### src/rtl/miner_avalon_slave.sv
// Avalon-MM register slave for the miner: assembles message/target words for the
// hashing core, issues load/start/abort strobes and holds the first result found.
module miner_avalon_slave #(
  parameter int ADDR_W = 5,
  parameter int DATA_W = 32
) (
  input  logic              clk,
  input  logic              rst,
  input  logic [ADDR_W-1:0] slaveAddr,
  input  logic [DATA_W-1:0] slaveWriteData,
  input  logic              slaveWrite,
  input  logic              slaveRead,
  input  logic              slaveChipSelect,
  output logic [DATA_W-1:0] slaveReadData,
  output logic [407:0]      msgOut,
  output logic [255:0]      targetOut,
  output logic              newTarget,
  output logic              newMsg,
  output logic              abortOut,
  input  logic              coreBusy,
  input  logic              validBTC,
  input  logic [31:0]       coreNonce,
  input  logic [255:0]      coreHash,
  output logic [1:0]        fsm_state
);

  // Bus handshake: a write or read takes effect on the rising edge where chip
  // select and the strobe are both high; no wait states, read data is registered
  // and appears the cycle after the read strobe, holding until the next read.

  typedef enum logic [1:0] {S_IDLE = 2'd0, S_ARMED = 2'd1, S_RUN = 2'd2} state_t;

  state_t            state, state_next;
  logic              seen_busy, seen_busy_next;
  logic              wait_cnt, wait_cnt_next;
  logic [407:0]      msg_q;
  logic [255:0]      tgt_q, hash_q;
  logic [31:0]       nonce_q, status;
  logic              found, err, tgt_loaded, new_target_q, abort_q;
  logic [DATA_W-1:0] rdata_q, rdata_next;
  logic              wr, rd, ctrl_wr, msg_wr, tgt_wr;
  logic              ld_req, start_req, abort_req, clear_req;
  logic              ld_ok, start_ok, err_set, capture;

  assign wr        = slaveChipSelect & slaveWrite;
  assign rd        = slaveChipSelect & slaveRead;
  assign ctrl_wr   = wr && (slaveAddr == ADDR_W'(0));
  assign msg_wr    = wr && (slaveAddr >= ADDR_W'(3)) && (slaveAddr <= ADDR_W'(15));
  assign tgt_wr    = wr && (slaveAddr >= ADDR_W'(16)) && (slaveAddr <= ADDR_W'(23));
  assign ld_req    = ctrl_wr & slaveWriteData[0];
  assign start_req = ctrl_wr & slaveWriteData[1];
  assign abort_req = ctrl_wr & slaveWriteData[2];
  assign clear_req = ctrl_wr & slaveWriteData[3];

  assign ld_ok    = ld_req & ~coreBusy;
  assign start_ok = start_req & ~abort_req & ~coreBusy & tgt_loaded & (state == S_IDLE);
  assign err_set  = (coreBusy & (msg_wr | tgt_wr)) | (ld_req & ~ld_ok) | (start_req & ~start_ok);
  // A clear in the same cycle as a new result must not lose that result.
  assign capture  = validBTC & (~found | clear_req);
  assign status   = {27'b0, err, tgt_loaded, found, coreBusy, state != S_IDLE};

  always_comb begin
    rdata_next = '0;
    if (slaveAddr <= ADDR_W'(1)) rdata_next = DATA_W'(status);
    else if (slaveAddr == ADDR_W'(2)) rdata_next = DATA_W'(nonce_q);
    else if (slaveAddr == ADDR_W'(3)) rdata_next = DATA_W'({msg_q[23:0], 8'h00});
    for (int i = 0; i < 12; i++)
      if (slaveAddr == ADDR_W'(i + 4)) rdata_next = DATA_W'(msg_q[i*32+24 +: 32]);
    for (int i = 0; i < 8; i++) begin
      if (slaveAddr == ADDR_W'(i + 16)) rdata_next = DATA_W'(tgt_q[i*32 +: 32]);
      if (slaveAddr == ADDR_W'(i + 24)) rdata_next = DATA_W'(hash_q[i*32 +: 32]);
    end
  end

  // RUN waits for coreBusy to rise then fall; if it never rises within two
  // cycles after the start pulse, the core missed it and we return to IDLE.
  always_comb begin
    state_next     = state;
    seen_busy_next = seen_busy;
    wait_cnt_next  = wait_cnt;
    if (abort_req) begin
      state_next = S_IDLE;
    end else begin
      case (state)
        S_IDLE: if (start_ok) begin
          state_next     = S_ARMED;
          seen_busy_next = 1'b0;
          wait_cnt_next  = 1'b0;
        end
        S_ARMED: begin
          state_next = S_RUN;
          if (coreBusy) seen_busy_next = 1'b1;
        end
        S_RUN: begin
          if (coreBusy) seen_busy_next = 1'b1;
          else if (seen_busy || wait_cnt) state_next = S_IDLE;
          else wait_cnt_next = 1'b1;
        end
        default: state_next = S_IDLE;
      endcase
    end
  end

  always_ff @(posedge clk) begin
    if (rst) begin
      state     <= S_IDLE;
      seen_busy <= 1'b0;
      wait_cnt  <= 1'b0;
    end else begin
      state     <= state_next;
      seen_busy <= seen_busy_next;
      wait_cnt  <= wait_cnt_next;
    end
  end

  always_ff @(posedge clk) begin
    if (rst) begin
      msg_q        <= '0;
      tgt_q        <= '0;
      hash_q       <= '0;
      nonce_q      <= '0;
      found        <= 1'b0;
      err          <= 1'b0;
      tgt_loaded   <= 1'b0;
      new_target_q <= 1'b0;
      abort_q      <= 1'b0;
      rdata_q      <= '0;
    end else begin
      if (msg_wr && !coreBusy) begin
        if (slaveAddr == ADDR_W'(3)) msg_q[23:0] <= slaveWriteData[31:8];
        for (int i = 0; i < 12; i++)
          if (slaveAddr == ADDR_W'(i + 4)) msg_q[i*32+24 +: 32] <= slaveWriteData[31:0];
      end
      if (tgt_wr && !coreBusy) begin
        for (int i = 0; i < 8; i++)
          if (slaveAddr == ADDR_W'(i + 16)) tgt_q[i*32 +: 32] <= slaveWriteData[31:0];
      end
      new_target_q <= ld_ok;
      abort_q      <= abort_req;
      if (ld_ok) tgt_loaded <= 1'b1;
      err <= (err & ~clear_req) | err_set;
      if (capture) begin
        found   <= 1'b1;
        nonce_q <= coreNonce;
        hash_q  <= coreHash;
      end else if (clear_req || start_ok) begin
        found <= 1'b0;
      end
      if (rd) rdata_q <= rdata_next;
    end
  end

  // Strobes are gated by reset so a reset drops them in the same cycle.
  assign newTarget     = new_target_q & ~rst;
  assign abortOut      = abort_q & ~rst;
  assign newMsg        = (state == S_ARMED) & ~rst;
  assign slaveReadData = rdata_q;
  assign msgOut        = msg_q;
  assign targetOut     = tgt_q;
  assign fsm_state     = state;

endmodule
### config.mk
export PLATFORM = asap7
export DESIGN_NAME = miner_avalon_slave
export DESIGN_NICKNAME = d
export VERILOG_FILES = /design/src/rtl/miner_avalon_slave.sv
export SDC_FILE = /design/constraint.sdc
export NUM_CORES = 2
export LEC_CHECK = 0
export BUFFER_PORTS_ARGS = -buffer_cell BUFx2_ASAP7_75t_R
export CORE_AREA = 1.2 1.2 34.5 34.7
export CORNER = BC
export CTS_CLUSTER_DIAMETER = 40
export DETAILED_ROUTE_END_ITERATION = 10
export DIE_AREA = 0 0 35.7 35.9
export PLACE_DENSITY_LB_ADDON = 0.3
export SYNTH_ARGS = -nofsm -noshare
export SYNTH_HDL_FRONTEND = slang
export SYNTH_SLANG_ARGS = --single-unit
### constraint.sdc
# times in ps, capacitances in fF
create_clock -name clk -period 600 [get_ports clk]
set_clock_uncertainty 15 [all_clocks]
set_input_delay 90 -clock clk [delete_from_list [all_inputs] [get_ports clk]]
set_output_delay 90 -clock clk [all_outputs]
set_load 0.5 [all_outputs]
==> flow_summary_export.csv <==
group,metric,value,unit
global_routing,grt_overflow_total,0,
cts,h-tree-depth,2,
setup_path,path_cells,"BUFx2 -> INVx2 -> NAND2x1 -> NOR2x1 -> AO21x1 -> OA222x2 -> AO221x1 -> AOI221x1",
setup_path,cp.depth,8,
logic_synthesis,ys_seq_elements,993,
place,place_inst,5965,
hold_path,hold_path_end,"nonce_q[23]",
run_status,status,"finished clean",
floorplan,die_h,35.9,µm
timing,worst_slew_pin_slew,267,ps
power,powerDensity,6740,mW/mm²
logic_synthesis,synthTopCellsByArea,"DFFHQNx1, OA211x2, NAND2x1",
layout,syn2layout_area_growth,11.3,%
global_routing,grt_first_pass_wirelength,32500,µm
power,switching_share,24.5,%
logic_synthesis,post-synth-top-area-fraction,43.2,%
layout,fin_util,67.7,%
floorplan,start_util,60.8,%
setup_path,crit_buf_inv,2,
power,power.internal,3800,µW
place,dp_hpwl,17400,µm
routing,drtIter0Drc,2031,
floorplan,coreArea,0.00110,mm²
cts,clk_pin_slew_worst_paths,17,ps
logic_synthesis,syn_avg_cell_area,0.132,µm²
cts,cts_hold_buf,0,
routing,vias_per_cell,9.48,
logic_synthesis,synth-warning-count,1,
timing,slew_headroom,16.5,%
setup_path,cp_max_fo,38,
hold_path,min_path_type,"input port to flop",
setup_path,reg2reg_slack,326,ps
power,total_leakage_power,0.494,µW
place,numPortBuffers,1032,
cts,cts-buffers-inserted,50,
timing,drv_slew,0,
hold_path,worstHoldPathCells,2,
timing,setup_viol,0,
cts,root_buffer,"BUFx8",
floorplan,die_area,0.00128,mm²
job,maxCapViolCount,0,
cts,cts_max_path_buffers,3,
power,peakVddDrop,4.37,mV
routing,dr_total_vias,57438,
setup_path,reg2reg_to,"hash_q[195]",
logic_synthesis,synthCells,5070,
routing,drc_errors,0,
setup_path,worstPathRequired,649,ps
global_routing,first_global_vias,46840,
cts,cts.sinks,993,
logic_synthesis,yosysUniqueCellTypes,39,
timing,fmax,2320,MHz
timing,rsz0062_at_grt,"no",
setup_path,end_kind,"flop",
place,gp_congestion,0.645,
power,power.switching,1230,µW
layout,nNetsFinal,6041,
cts,cts_setup_buffers,0,
layout,layout.cells.non_filler,6058,
global_routing,grt_util_all_layers,21.2,%
hold_path,hp-start,"coreNonce[23]",
setup_path,r2r_cells,4,
logic_synthesis,yosysTopAreaCell,"DFFHQNx1",
global_routing,grt_start_max_net_pins,138,
setup_path,cp_slowest_stage_delay,99,ps
power,seqPwrFrac,52.6,%
routing,wl,24100,µm
setup_path,cp_slowest_cell,"NOR2x1",
setup_path,start_kind,"input port",
logic_synthesis,syn_area,670,µm²
cts,tritoncts,"built",
cts,cts_resized,0,
routing,post_drt_wl_per_cell,3.98,µm
floorplan,pin_count,1033,
cts,clk_latency,85,ps
timing,min_period,431,ps
setup_path,reg2reg_from,"found",
timing,setup-tns-final,0,ps
timing,finalCritPeriodShare,71.9,%
floorplan,die_w,35.7,µm
layout,drive_gt1_share,46.8,%
layout,antenna_cells,0,
timing,hold_violations,0,
routing,ant_nets,0,
power,clockPowerShare,38.6,%
logic_synthesis,yosysSeqAreaShare,43.2,%
setup_path,critPathTopFamily,"simple AND/OR/NAND/NOR gates",
logic_synthesis,syn_nets,5402,
routing,firstDrtPassIters,6,
floorplan,rows,123,
power,p_comb_share,8.9,%
setup_path,path_class,"input port to flop",
setup_path,critPathArrivalTime,480,ps
## metal layers
layer | global-route usage [%] | part of all wire [%] | routed length (µm)
M4 | 12.4 | 22 | 5310
M5 | 5.37 | 4.9 | 1190
M3 | 39.1 | 43 | 10400
M7 | 0.179 | 0.12 | 29
M2 | 48.0 | 30 | 7170
M6 | 0.00482 | 0.11 | 27
## flip-flops by register name, summed over array words and instances (netlist names)
signal	count
abort_q	1
err	1
found	1
fsm_state	2
hash_q	256
msgOut	408
new_target_q	1
nonce_q	32
seen_busy	1
slaveReadData	32
targetOut	256
tgt_loaded	1
wait_cnt	1
## cells in the mapped netlist, drive strengths merged
master,count
AOI211,8
OAI21,10
OA211,1043
OAI22,49
AOI22,2
OR5,12
AND4,64
AND3,24
AO221,27
OR2,36
AOI21,1
NAND2,968
NAND3,1
DFFHQN,993
OR4,31
NOR2,10
AO32,2
OR3,51
AND2,11
AOI221,18
OA221,1
AO22,1
BUF,517
AND5,14
OA22,295
INV,713
AO21,75
OA222,27
OA33,2
OA21,64
## worst max path at each step
stage            startpoint                 to  slack (ps)
6_report       slaveAddr[0]   slaveReadData[5]         169
5_1_grt                 rst             newMsg         168
4_1_cts                 rst             newMsg         179
3_5_place_dp   slaveAddr[0]  slaveReadData[24]         109
3_3_place_gp   slaveAddr[0]  slaveReadData[24]         113
2_1_floorplan  slaveAddr[3]        hash_q[207]         281
## power groups by stage
stage	registers [µW]	logic, µW	clock network, µW
after floorplan	2710	335	0
after global placement	2730	428	0
after CTS	2650	435	1910
after detailed placement	2720	433	0
final	2640	447	1940
after global routing	2640	456	1980
## layout by cell type, fill, tap and decap left out, types with 8 or more instances in the layout
| cell type | netlist | layout |
|---|---|---|
| OA211x2 | 1043 | 1043 |
| BUFx2 | 449 | 1039 |
| DFFHQNx1 | 993 | 993 |
| NAND2x1 | 967 | 967 |
| INVx1 | 710 | 709 |
| OA22x2 | 295 | 295 |
| AO21x1 | 75 | 75 |
| OA21x2 | 64 | 64 |
| AND4x1 | 64 | 64 |
| OAI22x1 | 49 | 49 |
| BUFx3 | 61 | 47 |
| BUFx16f | 0 | 46 |
| OR3x1 | 49 | 41 |
| OR2x2 | 35 | 35 |
| OR4x1 | 31 | 31 |
| OA222x2 | 27 | 27 |
| AO221x1 | 27 | 27 |
| BUFx6f | 6 | 25 |
| AND3x1 | 24 | 24 |
| AOI221x1 | 18 | 18 |
| AND5x1 | 13 | 13 |
| OR5x1 | 12 | 12 |
| AND2x2 | 11 | 11 |
| NOR2x1 | 10 | 10 |
| OR3x2 | 2 | 10 |
| OAI21x1 | 10 | 10 |
| BUFx12 | 0 | 9 |
| INVx3 | 1 | 8 |
| AOI211x1 | 8 | 8 |
| BUFx4f | 1 | 8 |
## worst register-to-register path, stage by stage, from the launching register on
cell and delay, ps:
DFFHQNx1 41, AO21x1 25, NAND2x2 46, BUFx6f 64
OA211x2 69
## final cells by class
class / instances / area, µm²
fill: 5626 / 357
multi-input combinational: 2847 / 311
sequential: 993 / 290
timing repair buffer: 1104 / 83.0
inverter: 713 / 31.3
clock buffer: 80 / 21.4
tap: 308 / 8.98
clock inverter: 13 / 1.27
## cell families after synthesis
family                 synth area share, %
and+or+nand+nor                       16.3
DFF                                   43.2
buffers and inverters                 10.5
AOI/OAI and AO/OA                     30.0
## metrics by stage
step                      hold WS [ps]  total power, µW  setup WS [ps]  instance area [µm²]
after floorplan                   24.1             3050            281                  670
after global placement            25.5             3150            113                  723
after detailed placement          26.5             3160            109                  723
after CTS                         3.14             4990            179                  746
after global routing              2.39             5080            168                  746
final                             8.40             5030            169                  746
Note: power is estimated with default switching activity, not from simulation.
